$ cat config.mk
export PLATFORM = ihp-sg13g2
export DESIGN_NAME = param_pe_array
export DESIGN_NICKNAME = d
export VERILOG_FILES = /design/src/rtl/pe_array_pkg.sv /design/src/rtl/pe_delay_cell.sv /design/src/rtl/param_pe_array.sv
export SDC_FILE = /design/constraint.sdc
export NUM_CORES = 1
export LEC_CHECK = 0
export BUFFER_PORTS_ARGS = -buffer_cell sg13g2_buf_4
export CORE_UTILIZATION = 40
export DETAILED_ROUTE_END_ITERATION = 6
export PLACE_DENSITY = 0.66
export REMOVE_ABC_BUFFERS = 1
export SKIP_LAST_GASP = 1
export SLEW_MARGIN = 20
export SYNTH_ARGS = -nofsm -noshare
export SYNTH_HDL_FRONTEND = slang
export SYNTH_SLANG_ARGS = --single-unit
export TNS_END_PERCENT = 30
$ cat constraint.sdc
create_clock -name clk -period 1.1 [get_ports clk]
set_clock_uncertainty 0.1 [all_clocks]
set_input_delay 0.055 -clock clk [delete_from_list [all_inputs] [get_ports clk]]
set_output_delay 0.055 -clock clk [all_outputs]
set_load 0.1 [all_outputs]
$ cat src/rtl/pe_array_pkg.sv
// ============================================================================
//  Module   : pe_array_pkg
//  Purpose  : Shared definitions for the parameterised PE array: the beat
//             mode encoding and a constant clog2 helper for sizing counters.
//  Ports    : none (package)
//  Revision : 1.0 - initial release
// ============================================================================
`default_nettype none

package pe_array_pkg;

  // Operating mode carried with each beat through the array.
  typedef enum logic {
    MODE_PASS  = 1'b0,
    MODE_ACCUM = 1'b1
  } pe_mode_e;

  // Ceiling log2; clog2(1) = 0, clog2(31) = 5, clog2(32) = 5.
  function automatic int clog2(input int value);
    int r;
    r = 0;
    while ((1 << r) < value) begin
      r = r + 1;
    end
    return r;
  endfunction

endpackage : pe_array_pkg

`default_nettype wire

$ cat src/rtl/pe_delay_cell.sv
// ============================================================================
//  Module   : pe_delay_cell
//  Purpose  : One processing element. Combines the incoming psum with the
//             incoming ifmap according to the beat's mode, then delays the
//             {ifmap, psum, mode, valid} bundle by DELAY_CYCLES enabled cycles.
//  Ports    : clk, rst        - clock, synchronous active-high reset
//             en              - advance the delay line (0 = hold)
//             src_ifmap/psum  - operand words from the upstream neighbours
//             src_mode/valid  - beat mode and qualifier
//             dst_ifmap/psum  - delayed ifmap and combined psum
//             dst_mode/valid  - delayed mode and qualifier
//  Revision : 1.0 - initial release
// ============================================================================
`default_nettype none

module pe_delay_cell
  import pe_array_pkg::*;
#(
  parameter int DELAY_CYCLES = 10,
  parameter int PE_WIDTH     = 4
) (
  input  logic                clk,
  input  logic                rst,
  input  logic                en,
  input  logic [PE_WIDTH-1:0] src_ifmap,
  input  logic [PE_WIDTH-1:0] src_psum,
  input  logic                src_mode,
  input  logic                src_valid,
  output logic [PE_WIDTH-1:0] dst_ifmap,
  output logic [PE_WIDTH-1:0] dst_psum,
  output logic                dst_mode,
  output logic                dst_valid
);

  logic [PE_WIDTH-1:0]     r_ifmap [DELAY_CYCLES];
  logic [PE_WIDTH-1:0]     r_psum  [DELAY_CYCLES];
  logic [DELAY_CYCLES-1:0] r_mode;
  logic [DELAY_CYCLES-1:0] r_valid;
  logic [PE_WIDTH-1:0]     w_psum_next;

  // Sum wraps modulo 2^PE_WIDTH by truncation to the word width.
  always_comb begin
    w_psum_next = src_psum;
    if (pe_mode_e'(src_mode) == MODE_ACCUM) begin
      w_psum_next = src_psum + src_ifmap;
    end
  end

  always_ff @(posedge clk) begin
    if (rst) begin
      for (int i = 0; i < DELAY_CYCLES; i++) begin
        r_ifmap[i] <= '0;
        r_psum[i]  <= '0;
        r_mode[i]  <= 1'b0;
        r_valid[i] <= 1'b0;
      end
    end else if (en) begin
      r_ifmap[0] <= src_ifmap;
      r_psum[0]  <= w_psum_next;
      r_mode[0]  <= src_mode;
      r_valid[0] <= src_valid;
      for (int i = 1; i < DELAY_CYCLES; i++) begin
        r_ifmap[i] <= r_ifmap[i-1];
        r_psum[i]  <= r_psum[i-1];
        r_mode[i]  <= r_mode[i-1];
        r_valid[i] <= r_valid[i-1];
      end
    end
  end

  assign dst_ifmap = r_ifmap[DELAY_CYCLES-1];
  assign dst_psum  = r_psum[DELAY_CYCLES-1];
  assign dst_mode  = r_mode[DELAY_CYCLES-1];
  assign dst_valid = r_valid[DELAY_CYCLES-1];

endmodule : pe_delay_cell

`default_nettype wire

$ cat src/rtl/param_pe_array.sv
// ============================================================================
//  Module   : param_pe_array
//  Purpose  : ROWS x COLS array of pe_delay_cell. Psums flow straight down the
//             columns, ifmaps flow diagonally (down-right). Every beat emerges
//             from the bottom row ROWS*DELAY_CYCLES enabled cycles after it
//             was accepted. An in-flight counter drives busy.
//  Ports    : clk, rst        - clock, synchronous active-high reset
//             en              - global advance (0 stalls everything)
//             mode            - 0 = PASS, 1 = ACCUM, sampled with the beat
//             in_valid        - qualifies ifmap_edge_in / psum_in
//             ifmap_edge_in   - edge ifmaps, slot e = c - r + ROWS - 1
//             psum_in         - psum into row 0, slot c
//             psum_out        - psum leaving row ROWS-1, slot c
//             out_valid       - qualifies psum_out
//             busy            - any beat in flight
//  Revision : 1.0 - initial release
// ============================================================================
`default_nettype none

module param_pe_array
  import pe_array_pkg::*;
#(
  parameter int ROWS         = 3,
  parameter int COLS         = 3,
  parameter int DELAY_CYCLES = 10,
  parameter int PE_WIDTH     = 4
) (
  input  logic                              clk,
  input  logic                              rst,
  input  logic                              en,
  input  logic                              mode,
  input  logic                              in_valid,
  input  logic [(ROWS+COLS-1)*PE_WIDTH-1:0] ifmap_edge_in,
  input  logic [COLS*PE_WIDTH-1:0]          psum_in,
  output logic [COLS*PE_WIDTH-1:0]          psum_out,
  output logic                              out_valid,
  output logic                              busy
);

  localparam int LATENCY = ROWS * DELAY_CYCLES;
  localparam int CNT_W   = clog2(LATENCY + 1);

  // Row index r of the psum/mode/valid arrays is the input to cell row r;
  // index ROWS is the bottom-row output.
  logic [PE_WIDTH-1:0] w_psum      [ROWS+1][COLS];
  logic                w_mode      [ROWS+1][COLS];
  logic                w_valid     [ROWS+1][COLS];
  logic [PE_WIDTH-1:0] w_ifmap_src [ROWS][COLS];
  logic [PE_WIDTH-1:0] w_ifmap_dst [ROWS][COLS];

  logic             w_out_valid;
  logic             w_accept;
  logic             w_retire;
  logic             w_unused;
  logic [CNT_W-1:0] r_count;

  // Row-0 column inputs share the global mode and valid.
  generate
    for (genvar c = 0; c < COLS; c++) begin : g_in
      assign w_psum[0][c]  = psum_in[c*PE_WIDTH +: PE_WIDTH];
      assign w_mode[0][c]  = mode;
      assign w_valid[0][c] = in_valid;
    end
  endgenerate

  generate
    for (genvar r = 0; r < ROWS; r++) begin : g_row
      for (genvar c = 0; c < COLS; c++) begin : g_col
        if (r > 0 && c > 0) begin : g_diag
          assign w_ifmap_src[r][c] = w_ifmap_dst[r-1][c-1];
        end else begin : g_edge
          assign w_ifmap_src[r][c] = ifmap_edge_in[(c-r+ROWS-1)*PE_WIDTH +: PE_WIDTH];
        end

        pe_delay_cell #(
          .DELAY_CYCLES (DELAY_CYCLES),
          .PE_WIDTH     (PE_WIDTH)
        ) u_cell (
          .clk       (clk),
          .rst       (rst),
          .en        (en),
          .src_ifmap (w_ifmap_src[r][c]),
          .src_psum  (w_psum[r][c]),
          .src_mode  (w_mode[r][c]),
          .src_valid (w_valid[r][c]),
          .dst_ifmap (w_ifmap_dst[r][c]),
          .dst_psum  (w_psum[r+1][c]),
          .dst_mode  (w_mode[r+1][c]),
          .dst_valid (w_valid[r+1][c])
        );
      end
    end
  endgenerate

  generate
    for (genvar c = 0; c < COLS; c++) begin : g_out
      assign psum_out[c*PE_WIDTH +: PE_WIDTH] = w_psum[ROWS][c];
    end
  endgenerate

  // All columns carry the same valid bit; OR them so none is left dangling.
  always_comb begin
    w_out_valid = 1'b0;
    for (int c = 0; c < COLS; c++) begin
      w_out_valid = w_out_valid | w_valid[ROWS][c];
    end
  end

  // Bottom-row mode and edge-leaving ifmaps have no consumer.
  always_comb begin
    w_unused = 1'b0;
    for (int c = 0; c < COLS; c++) begin
      w_unused = w_unused ^ w_mode[ROWS][c];
      for (int r = 0; r < ROWS; r++) begin
        w_unused = w_unused ^ (^w_ifmap_dst[r][c]);
      end
    end
  end

  assign out_valid = w_out_valid;

  // A beat retires only on an enabled cycle; out_valid merely holds while en=0.
  assign w_accept = en & in_valid;
  assign w_retire = en & w_out_valid;

  always_ff @(posedge clk) begin
    if (rst) begin
      r_count <= '0;
    end else begin
      case ({w_accept, w_retire})
        2'b10:   r_count <= r_count + CNT_W'(1);
        2'b01:   r_count <= r_count - CNT_W'(1);
        default: r_count <= r_count;
      endcase
    end
  end

  assign busy = (r_count != '0);

endmodule : param_pe_array

`default_nettype wire

---- Word-level counts from Yosys, hierarchy flattened ----
Memories as Yosys holds them, arrays and structs flattened.
Cells that the tools add are included.
storage, ports and cells
  register bits after elaboration ......... 155
  RAM bits ................................ 520
  input port bits ......................... 37
  output and inout port bits .............. 14
  logic and storage cells ................. 323
  memories ................................ 13
memories
  memory                            depth  width  read ports  clocked after memory_dff  wr ports  RTL line             text
  g_row[0].g_col[0].u_cell.r_ifmap  10     4      10          0                         10        pe_delay_cell.sv:35  logic [PE_WIDTH-1:0] r_ifmap [DELAY_CYCLES];
  g_row[0].g_col[0].u_cell.r_psum   10     4      10          0                         10        pe_delay_cell.sv:36  logic [PE_WIDTH-1:0] r_psum [DELAY_CYCLES];
  g_row[0].g_col[1].u_cell.r_ifmap  10     4      10          0                         10        pe_delay_cell.sv:35
  g_row[0].g_col[1].u_cell.r_psum   10     4      10          0                         10        pe_delay_cell.sv:36
  g_row[0].g_col[2].u_cell.r_psum   10     4      10          0                         10        pe_delay_cell.sv:36
  g_row[1].g_col[0].u_cell.r_ifmap  10     4      10          0                         10        pe_delay_cell.sv:35
  +7 memories                       n/a    n/a    n/a         n/a                       n/a       n/a
cells by class
  add/subtract/negate cells ............... 11
  equality and inequality tests ........... 2
  multiplexer cells ....................... 145
  bitwise logic cells ..................... 134
  reduce and logical (&&, ||, !) cells .... 2
operator list
  cell                                                                    number
  4-bit two-way mux                                                       139
  1-bit bitwise OR                                                        132
  4-bit adder                                                             9
  5-bit one-hot mux with 2 select lines                                   1
  5-bit by 1-bit adder with 5-bit output (second input constant)          1
  1-bit two-way mux                                                       5
  5-bit nonzero test                                                      1
  5-bit by 1-bit subtractor with 5-bit output (second input constant)     1
  1-bit AND                                                               2
  2-bit by 1-bit equality test with 1-bit output (second input constant)  1
  2-bit equality test (second input constant)                             1
  2-bit nonzero test                                                      1

---- Longest topological paths before layout ----
Gate-level depths: netlist of the first run.
  depth after elaboration ................. 5
  mapped depth ............................ 8
  mapped depth without buffers ............ 5

---- Modules after synthesis ----
Synthesis of the first run repeated with hierarchy kept, for this count alone.
second synthesis, totals
  cells, all modules ...................... 4263
  area total of the unflattened synthesis .. 73531.5 µm²
by module, submodules not included
  module          instances  cells an instance  area an instance (µm²)  seq. area each (µm²)
  pe_delay_cell   9          469                8101.2                  4898.9
  param_pe_array  1          42                 620.5                   244.9

---- Least setup slack after synthesis of the first run ----
OpenSTA, ideal clock, no wires.
  path type ............................... register to register
  start ................................... register g_row[2].g_col[2].u_cell.r_valid[9]
  end ..................................... register r_count[3]
  library setup time ...................... 124 ps
  data arrival time ....................... 1072 ps
  data required time ...................... 876 ps
  slack ................................... -195 ps
  stages on the path, launching flop included .. 8
  path buffers ............................ 2
  clock period less this slack ............ 1295 ps
  path through ............................ dfrbpq_1 > buf_1 > nor2b_1 > buf_1 > and3_1 > o21ai_1 > xor2_1 > nor2_1
between the ends
  longest elaborated chain between the ends .. 4
  elaborated cells on any way between the ends .. 6
  classes of those cells .................. eq/ne: 2; mux: 1; bitwise: 2; reduce/logical: 1
RTL lines
  item                                                                                   RTL line               text
  from (decl)                                                                            pe_delay_cell.sv:38    logic [DELAY_CYCLES-1:0] r_valid;
  from (signal, indexed assignment)                                                      pe_delay_cell.sv:66    r_valid[i] <= r_valid[i-1];
  1-bit bitwise OR (*)                                                                   param_pe_array.sv:105  w_out_valid = w_out_valid | w_valid[ROWS][c];
  1-bit AND (*)                                                                          param_pe_array.sv:124  assign w_retire = en & w_out_valid;
  2-bit by 1-bit equality test with 1-bit output or 2-bit equality test (tied branches)  param_pe_array.sv:130  case ({w_accept, w_retire})
  5-bit one-hot mux with 2 select lines or 2-bit nonzero test (tied branches)            n/a
  to (signal assigned)                                                                   param_pe_array.sv:131  2'b10: r_count <= r_count + CNT_W'(1);
  to (signal assigned)                                                                   param_pe_array.sv:132  2'b01: r_count <= r_count - CNT_W'(1);
  to (signal assigned)                                                                   param_pe_array.sv:133  default: r_count <= r_count;
  to (decl)                                                                              param_pe_array.sv:55   logic [CNT_W-1:0] r_count;
Mark *: on every way between the ends. The rest lies on a longest branch, timed or not.
A chain may end at the register's enable or synchronous reset.

==> summary.log, run 1 <==
qor: logic_synthesis.syn_avg_cell_area 16.6 um^2
qor: drt.detailedRoute.firstPassIterationCount 5
qor: placed_design.placed_cell_area 0.0538 mm^2
qor: global_routing.global_route_wire_length_before_repair 116 mm
qor: timing.grt_setup_unrepaired yes
qor: logic_synthesis.synth_warnings 7
qor: timing.setup_viol 4
qor: timing.final_count_of_pins_violating_max_slew 0
qor: timing.finalCritPeriodShare 101%
qor: logic_synthesis.synth_area 0.0468 mm^2
qor: logic_synthesis.synth_top_area_cell sg13g2_dfrbpq_1
qor: logic_synthesis.synth-compound-area-share 12.7%
qor: hold_path.hold_depth 5
qor: finish.fin_area 0.0588 mm^2
qor: placed_design.place.gp.congestion 0.479
qor: logic_synthesis.synthDominantCellAreaShare 60.2%
qor: logic_synthesis.yosys.area_share.simple 20.7%
qor: worst_setup_path.count_of_cell_instances_traversed_by_the_critical_path 5
qor: finish.drive_gt1_share 8.99%
qor: timing.finalHoldViolations 0
qor: drt.routed_wl 69.2 mm
qor: worst_setup_path.critical_path.startpoint g_row[0].g_col[2].u_cell.r_psum[0][36]
qor: power_and_ir_drop.p_leak 3890 nW
qor: finish.finalCoreUtilization 50.7%
qor: clocking.cts_max_level 4
qor: drt.drc_errors 0
qor: worst_setup_path.cp_top_family compound AO/OA/AOI/OAI gates
qor: timing.hold-worst-slack 0.0524 ns
qor: flow_run.cap_violations 0
qor: worst_setup_path.timing.rr.end g_row[1].g_col[2].u_cell.r_psum[0][3]
qor: logic_synthesis.cell_variety_after_synth 32
qor: global_routing.grt.overflow.total 0
qor: logic_synthesis.dominantRegCellSynth sg13g2_dfrbpq_1
qor: drt.drt-initial-drc-count 701
qor: floorplan.core_area 0.116 mm^2
qor: outcome.violations fanout limit, setup timing
qor: power_and_ir_drop.power.internal 0.0421 W
qor: logic_synthesis.synth-xor-area-share 0.993%
qor: power_and_ir_drop.pwr-share-clk 38.4%
qor: drt.num_vias 19060
qor: clocking.cts-buffers-inserted 89
qor: floorplan.io_pins 51
qor: global_routing.grt_max_degree 17
qor: worst_setup_path.worst_path_max_delay_cell sg13g2_a221oi_1
qor: floorplan.die_height 377 um
qor: finish.areaGrowthSynthToFinish 25.8%
qor: clocking.cts_num_sinks 575
qor: timing.timing.max_slew.rel_slack 90.6%
qor: worst_setup_path.critPathMaxStageDelay 0.20 ns
qor: drt.number_of_nets_with_antenna_violations_after_detailed_routing 0
qor: placed_design.io_buffer_count 50
qor: floorplan.die_outline_area 0.142 mm^2
qor: power_and_ir_drop.power_switching_share 14.9%
qor: power_and_ir_drop.powerDensity 840 mW/mm^2
qor: worst_setup_path.worst_setup_path_start_kind flip-flop
qor: timing.fmaxAchievable 898 MHz
qor: floorplan.initial_core_util 40.3%
qor: finish.layout.nets 3758
qor: finish.num-fill-cells 6513
qor: global_routing.number_of_antenna_violations_at_the_first_check_in_global_routing 0
qor: floorplan.standard_cell_rows 90
qor: worst_setup_path.crit_type reg2reg
qor: logic_synthesis.synth.mux.area_fraction 0%
qor: worst_setup_path.worst_reg_to_reg_path_cell_count 5
qor: global_routing.grt_pass1_vias 19824
qor: timing.worstMarginPinSlew 0.236 ns
qor: finish.diodes_inserted 0
qor: worst_setup_path.path_cells a21oi_1 -> nor3_1 -> a221oi_1 -> a21o_1 -> and4_1
qor: worst_setup_path.cp.arrival 1.22 ns
qor: logic_synthesis.synthCells 2814
qor: logic_synthesis.main_combinational_cell_family_by_area_after_synthesis simple AND/OR/NAND/NOR gates
qor: floorplan.die_width 377 um
qor: power_and_ir_drop.net-switching-power 0.00736 W
qor: worst_setup_path.timing.critical_path.buf_inv 0
qor: worst_setup_path.worstSetupEndpoint g_row[1].g_col[2].u_cell.r_psum[0][3]
qor: global_routing.grt.total_usage 6.37%
qor: placed_design.hpwlAfterDp 50.7 mm
qor: worst_setup_path.setup.worst_path.end_class flip-flop
qor: logic_synthesis.synth.ff_latch_count 575
qor: clocking.cts.reportedPaths.clkPinSlew 0.02 ns
qor: worst_setup_path.startpoint_of_the_most_critical_register_to_register_path g_row[0].g_col[2].u_cell.r_psum[0][36]
qor: finish.final_cell_mix 1104 x sg13g2_nand2_1, 575 x sg13g2_tiehi, 573 x sg13g2_a21oi_1
qor: power_and_ir_drop.irDropWorstVdd 22800 uV
qor: outcome.outcome finished, violations left
qor: timing.drv_fanout 1
qor: hold_path.hp-class in2reg
qor: logic_synthesis.synth.area.top_cells sg13g2_dfrbpq_1 60%, sg13g2_nand2_1 17%, sg13g2_a21oi_1 11%
qor: worst_setup_path.setup_slack_reg_to_reg -0.01 ns
qor: power_and_ir_drop.power.share.combinational 3.7%
qor: clocking.clockRootBuffer sg13g2_buf_16
qor: clocking.cts_tree built
qor: timing.finalWorstSetupSlack -0.0132 ns
qor: finish.most_common_cell_after_layout_fill_and_taps_aside sg13g2_nand2_1
qor: power_and_ir_drop.power.sequential.fraction 57.9%
qor: logic_synthesis.synth-seq-area-share 60.2%
qor: clocking.clock_insertion_delay_at_the_later_pin_of_the_skew_report 0.33 ns
qor: floorplan.tap_cells 0
qor: worst_setup_path.worstPathMaxFanout 4
qor: drt.avgViaCountPerCell 5.11
qor: worst_setup_path.data_required_time_of_the_critical_path 1.20 ns
qor: clocking.cts_max_path_buffers 3
qor: timing.minimum_clock_period_after_layout 1.11 ns
qor: drt.routed_wire_length_per_instance 18.6 um
## worst register-to-register path: stages (launching register included)
cell and delay [ns]:
sg13g2_dfrbpq_1 0.19, sg13g2_a21oi_1 0.13, sg13g2_nor3_1 0.07, sg13g2_a221oi_1 0.20
sg13g2_a21o_1 0.15, sg13g2_and4_1 0.14
## registers in the layout (all words and copies together), names as in the netlist
signal	count
r_count	5
g_row.g_col.u_cell.r_mode	20
g_row.g_col.u_cell.r_psum	360
g_row.g_col.u_cell.r_ifmap	160
g_row.g_col.u_cell.r_valid	30
## area by class of cell
cell class | count | area, um^2 | share of cell area (%)
multi-input combinational | 1956 | 16100 | 27.4
clock inverter | 1 | 5.44 | 0.00925
tie | 575 | 4170 | 7.09
inverter | 24 | 132 | 0.225
clock buffer | 97 | 4400 | 7.48
sequential | 575 | 28200 | 47.9
timing repair buffer | 500 | 5850 | 9.94
## logic make-up (layout without fill, tap and decap cells)
logic type      Yosys count  count (layout)
compound gates          642             642
xor+xnor                 32              32
buf+inv                 282             622
flops                   575             575
other cells               1             575
simple gates           1282            1282
## cells in the mapped netlist, drive strengths merged (12+ instances only)
library cell and count:
buf 258, a21oi 573, nand3 12, inv 24, nand2 1104, xor2 22
a21o 18, and2 18, dfrbpq 575, o21ai 33, nor2 57, nor3 33
a22oi 13, and4 13
## layer usage
metal	up-vias	wire length (um)	track usage, %
Metal1	10863	-	-
Metal2	8066	39700	16.0
Metal3	131	28900	10.0
Metal4	0	589	0
Metal5	-	0	0
## how the worst min path moves through the flow
stage,from,endpoint,slack (ns)
floorplan,rst,g_row[0].g_col[0].u_cell.r_ifmap[0][0],0.008
global placement,ifmap_edge_in[7],g_row[1].g_col[0].u_cell.r_ifmap[0][3],0.15
detailed placement,ifmap_edge_in[7],g_row[1].g_col[0].u_cell.r_ifmap[0][3],0.16
CTS,ifmap_edge_in[17],g_row[0].g_col[2].u_cell.r_psum[0][1],0.003
global route,en,g_row[2].g_col[2].u_cell.r_valid[2],0.03
finish,en,g_row[1].g_col[1].u_cell.r_psum[8][0],0.05
## power by group through the flow
stage	clock network, W	logic [W]	registers, W
after floorplan	0	0.000554	0.0288
after global placement	0	0.00170	0.0288
after detailed placement	0	0.00171	0.0288
after CTS	0.0193	0.00181	0.0286
after global routing	0.0201	0.00205	0.0286
final	0.0190	0.00182	0.0286
## per-stage QoR
| step | setup WS, ns | setup TNS, ns | std cells | total power (W) |
|---|---|---|---|---|
| 2_1_floorplan | -5.07 | -2438.56 | 3130 | 0.0294 |
| 3_3_place_gp | 0.00348 | 0 | 3584 | 0.0305 |
| 3_5_place_dp | -0.124 | -3.14 | 3588 | 0.0305 |
| 4_1_cts | -0.0261 | -0.0479 | 3725 | 0.0497 |
| 5_1_grt | -0.0858 | -0.598 | 3728 | 0.0507 |
| 6_report | -0.0132 | -0.0396 | 3728 | 0.0494 |
## what timing repair did
| item | 4_1_cts | 5_1_grt |
|---|---|---|
| hold endpoints to repair | 56 | 0 |
| resized for setup | 4 | 4 |
| pin swaps | 1 | 5 |
| hold buffers | 36 | 0 |
| setup buffers | 4 | 3 |
| setup endpoints to repair | 2 | 14 |
(Power assumes the default switching activity.)
==> run 2: changes to the inputs <==
--- a/config.mk
+++ b/config.mk
@@ -5,7 +5,7 @@
 export SDC_FILE = /design/constraint.sdc
 export NUM_CORES = 1
 export LEC_CHECK = 0
-export BUFFER_PORTS_ARGS = -buffer_cell sg13g2_buf_4
+export BUFFER_PORTS_ARGS = -buffer_cell sg13g2_buf_2
 export CORE_UTILIZATION = 40
 export DETAILED_ROUTE_END_ITERATION = 6
 export PLACE_DENSITY = 0.66
==> summary.log, run 2 (synthesis results as in run 1) <==
qor: drt.routed-wl-metal4 475 um [-19%]
qor: power_and_ir_drop.powerDensity 836 mW/mm^2 [-0.53%]
qor: hold_path.hold_startpoint ifmap_edge_in[17]
qor: global_routing.grt.overflow.total 0 [unchanged]
qor: global_routing.global_route_wire_length_before_repair 115 mm [-1.2%]
qor: clocking.cts.reportedPaths.clkPinSlew 0.02 ns [about the same]
qor: worst_setup_path.crit_type reg2reg
qor: drt.drt-initial-drc-count 798 [+14%]
qor: global_routing.number_of_antenna_violations_at_the_first_check_in_global_routing 0 [unchanged]
qor: floorplan.initial_core_util 40.3% [unchanged]
qor: clocking.cts-buffers-inserted 89 [unchanged]
qor: worst_setup_path.worst_setup_path_start_kind flip-flop
qor: timing.worstMarginPinSlew 0.219 ns [-0.0172 ns]
qor: drt.metal3_wire_length 28.1 mm [-2.7%]
qor: global_routing.grt_max_degree 17 [unchanged]
qor: clocking.clockRootBuffer sg13g2_buf_16
qor: timing.drv_fanout 1 [unchanged]
qor: floorplan.die_outline_area 0.142 mm^2 [unchanged]
qor: floorplan.standard_cell_rows 90 [unchanged]
qor: placed_design.place.gp.congestion 0.481 [+0.33%]
qor: hold_path.hp-class in2reg
qor: flow_run.cap_violations 0 [unchanged]
qor: finish.number_of_flip_flops_in_the_largest_register 360 [unchanged]
qor: drt.avgViaCountPerCell 5.10 [-0.22%]
qor: timing.totalNegativeSetupSlack -0.0612 ns [-0.0216 ns]
qor: worst_setup_path.startpoint_of_the_most_critical_register_to_register_path g_row[1].g_col[1].u_cell.r_mode[9]
qor: finish.final_cell_mix 1103 x sg13g2_nand2_1, 575 x sg13g2_tiehi, 571 x sg13g2_a21oi_1
qor: floorplan.core_area 0.116 mm^2 [unchanged]
qor: finish.largest_registers g_row.g_col.u_cell.r_psum: 360 flops, g_row.g_col.u_cell.r_ifmap: 160 flops, g_row.g_col.u_cell.r_valid: 30 flops
qor: finish.layout.nets 3754 [-0.11%]
qor: floorplan.tap_cells 0 [unchanged]
qor: worst_setup_path.data_required_time_of_the_critical_path 1.22 ns [+0.02 ns]
qor: drt.routed_wl 67.7 mm [-2.2%]
qor: finish.registers.top_by_ff_count g_row.g_col.u_cell.r_psum
qor: worst_setup_path.setup_slack_reg_to_reg -0.03 ns [about the same]
qor: timing.fmaxAchievable 888 MHz [-1.1%]
qor: outcome.violations fanout limit, setup timing
qor: clocking.clock_insertion_delay_at_the_later_pin_of_the_skew_report 0.34 ns [about the same]
qor: worst_setup_path.timing.rr.end g_row[2].g_col[0].u_cell.r_psum[0][3]
qor: finish.areaGrowthSynthToFinish 26.5%
qor: worst_setup_path.worstPathMaxFanout 3 [-1]
qor: placed_design.placement.setup.worst_slack -0.156 ns [-0.0323 ns]
qor: drt.number_of_nets_with_antenna_violations_after_detailed_routing 0 [unchanged]
qor: hold_path.min_to g_row[0].g_col[2].u_cell.r_psum[0][1]
qor: power_and_ir_drop.p_leak 3900 nW [+0.14%]
qor: timing.finalWorstSetupSlack -0.0261 ns [-0.0129 ns]
qor: clocking.cts_tree built
qor: placed_design.io_buffer_count 50 [unchanged]
qor: finish.drive_gt1_share 9.96% [+0.98 points]
qor: finish.diodes_inserted 0 [unchanged]
qor: worst_setup_path.cp.arrival 1.24 ns [+0.02 ns]
qor: clocking.cts_max_path_buffers 3 [unchanged]
qor: timing.hold-worst-slack 0.0607 ns [+0.00830 ns]
qor: worst_setup_path.setup.worst_path.end_class flip-flop
qor: drt.highest_layer Metal4
qor: clocking.cts_num_sinks 575 [unchanged]
qor: timing.finalHoldViolations 0 [unchanged]
qor: worst_setup_path.worst_reg_to_reg_path_cell_count 6 [+1]
qor: drt.detailedRoute.firstPassIterationCount 5 [unchanged]
qor: timing.grt_setup_unrepaired yes
qor: floorplan.die_height 377 um [unchanged]
qor: finish.most_common_cell_after_layout_fill_and_taps_aside sg13g2_nand2_1
qor: floorplan.die_width 377 um [unchanged]
qor: global_routing.grt.total_usage 6.30% [-0.074 points]
qor: hold_path.hold_depth 5 [unchanged]
qor: timing.minimum_clock_period_after_layout 1.13 ns [+0.0129 ns]
qor: clocking.cts_max_level 4 [unchanged]
qor: global_routing.grt_pass1_vias 19941 [+0.59%]
qor: floorplan.io_pins 51 [unchanged]
qor: timing.timing.max_slew.rel_slack 91.3% [+0.69 points]
qor: timing.final_count_of_pins_violating_max_slew 0 [unchanged]
qor: drt.metal2_length 39.1 mm [-1.5%]
qor: timing.setup_viol 5 [+1]
qor: power_and_ir_drop.irDropWorstVdd 56600 uV [+150%]
qor: drt.num_vias 18997 [-0.33%]
qor: drt.routed_wire_length_per_instance 18.2 um [-2.1%]
qor: drt.drc_errors 0 [unchanged]
qor: placed_design.hpwlAfterDp 49.7 mm [-1.9%]
qor: timing.finalCritPeriodShare 102% [+1.2 points]
qor: outcome.outcome finished, violations left
-- run 2: cell types whose count changed in the layout (fill, tap and decap cells not counted), moves of 3 or more --
cell / before / now
sg13g2_dlygate4sd3_1: 36 / 33
sg13g2_dfrbpq_2: 4 / 7
sg13g2_buf_2: 93 / 133
sg13g2_buf_16: 98 / 102
sg13g2_dfrbpq_1: 571 / 568
sg13g2_buf_4: 61 / 20
sg13g2_buf_1: 233 / 203
sg13g2_buf_8: 76 / 102
-- run 2: power by group --
| group | total [W] | internal, W | switching, W |
|---|---|---|---|
| logic | 0.00189 | 0.000795 | 0.00109 |
| registers | 0.0286 | 0.0286 | 0.0000561 |
| clock network | 0.0189 | 0.0128 | 0.00615 |
| total | 0.0494 | 0.0421 | 0.00730 |
-- run 2: worst max path at each step --
stage,from,endpoint,slack (ns),cells past startpoint
after detailed placement,en,g_row[1].g_col[0].u_cell.r_psum[5][2],-0.16,8
final,g_row[1].g_col[1].u_cell.r_mode[9],g_row[2].g_col[0].u_cell.r_psum[0][3],-0.03,6
after CTS,r_count[0],busy,-0.05,3
after global routing,r_count[1],busy,-0.11,3
after floorplan,en,g_row[1].g_col[1].u_cell.r_psum[0][3],-5.07,5
after global placement,en,g_row[1].g_col[1].u_cell.r_psum[2][0],-0.11,7
-- run 2: what timing repair did --
item	4_1_cts	5_1_grt
gates resized for setup	7	10
endpoints found under the setup margin	4	16
pin swaps	4	8
hold endpoints to repair	36	0
setup buffers	5	4
hold buffers	33	0
-- run 2: final cells by class --
cell class                      instances  area, um^2
Multi-Input combinational cell       1956       16100
Clock buffer                           97        4400
Fill cell                            6466       56900
Tie cell                              575        4170
Clock inverter                          1        5.44
Timing Repair Buffer                  496        6140
Sequential cell                       575       28200
Inverter                               24         132
-- run 2: critical path: stages (launching register included) --
cell and delay, ns:
sg13g2_dfrbpq_2 0.19, sg13g2_buf_2 0.09, sg13g2_and2_1 0.08, sg13g2_and2_1 0.09, sg13g2_a221oi_1 0.17, sg13g2_a21o_1 0.15
sg13g2_and4_1 0.15
-- run 2: through the flow --
stage	area [um^2]	utilization (%)	std cells	total power (W)
6_report	59200	51.0	3724	0.0494
5_1_grt	59200	51.0	3724	0.0507
4_1_cts	59100	50.9	3721	0.0497
3_5_place_dp	54100	46.6	3586	0.0306
3_3_place_gp	54100	46.6	3584	0.0306
2_1_floorplan	48600	-	3130	0.0294
-- run 2: layer usage --
| layer | global-route usage [%] | vias up |
|---|---|---|
| Metal2 | 16.1 | 8019 |
| Metal3 | 9.66 | 111 |
| Metal1 | - | 10867 |
| Metal4 | 0 | 0 |
| Metal5 | 0 | - |
==> run 3: changes to the inputs <==
--- a/config.mk
+++ b/config.mk
@@ -5,10 +5,11 @@
 export SDC_FILE = /design/constraint.sdc
 export NUM_CORES = 1
 export LEC_CHECK = 0
+export ABC_AREA = 1
 export BUFFER_PORTS_ARGS = -buffer_cell sg13g2_buf_2
 export CORE_UTILIZATION = 40
 export DETAILED_ROUTE_END_ITERATION = 6
-export PLACE_DENSITY = 0.66
+export PLACE_DENSITY = 0.67
 export REMOVE_ABC_BUFFERS = 1
 export SKIP_LAST_GASP = 1
 export SLEW_MARGIN = 20
==> summary.log, run 3 <==
qor: drt.drc_errors 0 [unchanged]
qor: logic_synthesis.synth-seq-area-share 64.7% [+4.5 points]
qor: finish.drive_gt1_share 10.6% [+0.68 points]
qor: timing.final_count_of_pins_violating_max_slew 0 [unchanged]
qor: clocking.cts-buffers-inserted 89 [unchanged]
qor: worst_setup_path.critPathMaxStageDelay 0.39 ns [+0.20 ns]
qor: worst_setup_path.setup.worst_path.end_class flip-flop
qor: global_routing.grt_max_degree 17 [unchanged]
qor: drt.routed_wl 63.2 mm [-6.7%]
qor: finish.final_cell_mix 607 x sg13g2_o21ai_1, 591 x sg13g2_nand2_1, 575 x sg13g2_tiehi
qor: timing.fmaxAchievable 886 MHz [-0.28%]
qor: logic_synthesis.synth_warnings 7 [unchanged]
qor: timing.grt_setup_unrepaired yes
qor: worst_setup_path.cp.arrival 1.22 ns [-0.02 ns]
qor: floorplan.io_pins 51 [unchanged]
qor: clocking.cts.reportedPaths.clkPinSlew 0.02 ns [about the same]
qor: finish.layout.nets 3365 [-10%]
qor: placed_design.place.gp.congestion 0.474 [-1.4%]
qor: floorplan.initial_core_util 40.7% [+0.37 points]
qor: placed_design.hpwlAfterDp 45.1 mm [-9.2%]
qor: global_routing.grt.total_usage 6.29% [-0.0087 points]
qor: clocking.clockRootBuffer sg13g2_buf_16
qor: finish.registers.top_by_ff_count g_row.g_col.u_cell.r_psum
qor: outcome.outcome finished, violations left
qor: power_and_ir_drop.fin_total_pwr 0.0489 W [-1.0%]
qor: worst_setup_path.most_common_cell_type_on_the_critical_path sg13g2_dlygate4sd3_1
qor: floorplan.tap_cells 0 [unchanged]
qor: finish.areaGrowthSynthToFinish 26.1%
qor: finish.largest_registers g_row.g_col.u_cell.r_psum: 360 flops, g_row.g_col.u_cell.r_ifmap: 160 flops, g_row.g_col.u_cell.r_valid: 30 flops
qor: worst_setup_path.path_cells buf_2 -> buf_1 -> dlygate4sd3_1 -> inv_1 -> o21ai_1 -> dlygate4sd3_1 -> a21oi_1
qor: logic_synthesis.cell_variety_after_synth 27 [-16%]
qor: drt.routed_wire_length_per_instance 18.9 um [+4.2%]
qor: worst_setup_path.timing.critical_path.buf_inv 5 [+4]
qor: logic_synthesis.synthDominantCellAreaShare 64.7% [+4.5 points]
qor: clocking.clock_insertion_delay_at_the_later_pin_of_the_skew_report 0.32 ns [-0.02 ns]
qor: timing.setup_viol 2 [-3]
qor: worst_setup_path.worst_path_max_delay_cell sg13g2_dlygate4sd3_1
qor: logic_synthesis.dominantRegCellSynth sg13g2_dfrbpq_1
qor: worst_setup_path.data_required_time_of_the_critical_path 1.19 ns [-0.03 ns]
qor: drt.number_of_nets_with_antenna_violations_after_detailed_routing 0 [unchanged]
qor: logic_synthesis.synthCells 2424 [-14%]
qor: drt.metal3_wire_length 24.9 mm [-11%]
qor: placed_design.placement.setup.worst_slack -0.259 ns [-0.103 ns]
qor: global_routing.grt.overflow.total 0 [unchanged]
qor: global_routing.number_of_antenna_violations_at_the_first_check_in_global_routing 0 [unchanged]
qor: hold_path.hp-class in2reg
qor: logic_synthesis.synth.mux.area_fraction 0% [unchanged]
qor: logic_synthesis.synth-xor-area-share 1.17% [+0.17 points]
qor: timing.finalHoldViolations 0 [unchanged]
qor: worst_setup_path.worst_setup_path_start_kind primary input
qor: drt.metal2_length 37.4 mm [-4.3%]
qor: power_and_ir_drop.p_leak 3610 nW [-7.3%]
qor: clocking.cts_max_level 4 [unchanged]
qor: clocking.cts_max_path_buffers 3 [unchanged]
qor: timing.finalWorstSetupSlack -0.0293 ns [-0.00319 ns]
qor: logic_synthesis.synth.area.top_cells sg13g2_dfrbpq_1 65%, sg13g2_o21ai_1 13%, sg13g2_nand2_1 9.9%
qor: worst_setup_path.cp_top_family buffers and inverters
qor: floorplan.core_area 0.107 mm^2 [-7.8%]
qor: timing.totalNegativeSetupSlack -0.0582 ns [+0.00301 ns]
qor: floorplan.die_height 365 um [-3.2%]
qor: floorplan.standard_cell_rows 86 [-4.4%]
qor: drt.avgViaCountPerCell 4.87 [-4.4%]
qor: outcome.violations fanout limit, setup timing
qor: logic_synthesis.main_combinational_cell_family_by_area_after_synthesis compound AO/OA/AOI/OAI gates
qor: finish.diodes_inserted 0 [unchanged]
qor: logic_synthesis.yosys.area_share.simple 11.9% [-8.8 points]
qor: timing.drv_fanout 1 [unchanged]
qor: timing.timing.max_slew.rel_slack 91.2% [about the same]
qor: clocking.cts_num_sinks 575 [unchanged]
qor: power_and_ir_drop.irDropWorstVdd 22100 uV [-61%]
qor: finish.most_common_cell_after_layout_fill_and_taps_aside sg13g2_o21ai_1
qor: drt.detailedRoute.firstPassIterationCount 5 [unchanged]
qor: drt.routed-wl-metal4 805 um [+69%]
qor: logic_synthesis.synth-compound-area-share 13.5% [+0.76 points]
qor: logic_synthesis.ys_top_cells_by_count 607 x sg13g2_o21ai_1, 594 x sg13g2_nand2_1, 575 x sg13g2_dfrbpq_1, 333 x sg13g2_inv_1, 61 x sg13g2_buf_2
qor: drt.drt-initial-drc-count 492 [-38%]
qor: timing.minimum_clock_period_after_layout 1.13 ns [+0.00319 ns]
qor: finish.number_of_flip_flops_in_the_largest_register 360 [unchanged]
qor: timing.finalCritPeriodShare 103% [+0.29 points]
qor: floorplan.die_outline_area 0.133 mm^2 [-6.3%]
qor: global_routing.global_route_wire_length_before_repair 105 mm [-8.6%]
qor: worst_setup_path.worstPathMaxFanout 5 [+2]
qor: logic_synthesis.synth_top_area_cell sg13g2_dfrbpq_1
qor: logic_synthesis.yosysMostFrequentCell sg13g2_o21ai_1
qor: clocking.cts_tree built
qor: floorplan.die_width 365 um [-3.2%]
qor: global_routing.grt_pass1_vias 17405 [-13%]
qor: placed_design.io_buffer_count 50 [unchanged]
qor: logic_synthesis.syn_avg_cell_area 18.0 um^2 [+8.0%]
qor: logic_synthesis.synth_area 0.0435 mm^2 [-7.0%]
qor: worst_setup_path.crit_type in2reg
qor: timing.worstMarginPinSlew 0.221 ns [+0.00202 ns]
qor: logic_synthesis.synth.ff_latch_count 575 [unchanged]
qor: drt.num_vias 16257 [-14%]
qor: power_and_ir_drop.powerDensity 892 mW/mm^2 [+6.7%]
qor: flow_run.cap_violations 0 [unchanged]
-- run 3: cell count changes in the layout (fill, tap and decap cells not counted), sizes merged, moves of 13 or more --
cell   before  now
o21ai      33  607
a21oi     573   37
nand2    1104  618
inv        25  337
buf       560  450
nor2       57   12
nor3       33   11
a21o       18    0
and2       18    0
a22oi      13    0
and4       13    0
-- run 3: final cells by class --
type                       count  area, um^2
clock inverter                 1        5.44
tie                          575        4170
timing repair buffer         392        4680
sequential                   575       28200
multi-input combinational   1359       11600
clock buffer                  97        4400
inverter                     336        1840
fill                        5821       52200
-- run 3: kinds of logic (layout without fill, tap and decap cells) --
logic type             after synthesis  after routing
XOR/XNOR                            35             35
flip-flops                         575            575
AO/OA/AOI/OAI                      644            644
other                                1            575
AND/OR/NAND/NOR                    680            680
buffers and inverters              489            826
-- run 3: timing repair --
action,4_1_cts,5_1_grt
pin swaps,2,9
setup buffers,1,11
endpoints found under the setup margin,7,13
gates resized for setup,5,14
endpoints found under the hold margin,41,0
hold buffers,39,0
-- run 3: metrics by stage --
step | hold slack [ns] | util [%] | instances | instance area, um^2
2_1_floorplan | 0.0113 | - | 2845 | 45700
3_3_place_gp | 0.141 | 46.4 | 3183 | 49700
3_5_place_dp | 0.150 | 46.4 | 3186 | 49700
4_1_cts | 0.0188 | 51.2 | 3324 | 54800
5_1_grt | 0.0372 | 51.3 | 3335 | 54900
6_report | 0.0478 | 51.3 | 3335 | 54900
-- run 3: final timing paths --
path | from | endpoint | slack, ns | cells past startpoint
max | rst | g_row[0].g_col[0].u_cell.r_valid[0] | -0.03 | 7
min | rst | g_row[1].g_col[1].u_cell.r_psum[4][3] | 0.05 | 5
max reg2reg | g_row[0].g_col[0].u_cell.r_psum[0][37] | g_row[1].g_col[0].u_cell.r_psum[0][2] | -0.02 | 8
min reg2reg | g_row[1].g_col[0].u_cell.r_psum[1][0] | g_row[1].g_col[0].u_cell.r_psum[2][0] | 0.18 | 2
-- run 3: report_power, final --
group	switching [W]	total [W]	internal (W)
Sequential	0.0000368	0.0285	0.0285
Combinational	0.000918	0.00151	0.000590
Clock	0.00609	0.0189	0.0128
-- run 3: worst reg2reg max path, stage by stage (launching register included) --
cell	delay, ns
sg13g2_dfrbpq_2	0.20
sg13g2_nor2_2	0.04
sg13g2_o21ai_1	0.10
sg13g2_buf_2	0.14
sg13g2_buf_1	0.10
sg13g2_xnor2_1	0.09
sg13g2_a21oi_1	0.09
sg13g2_o21ai_1	0.07
sg13g2_o21ai_1	0.07
-- run 3: per-layer routing --
layer	share of wire, %	vias up	global-route usage (%)
Metal1	-	9380	-
Metal2	59	6757	16.3
Metal3	39	118	9.41
Metal4	1.3	2	0.0506
Metal5	0.0063	-	0
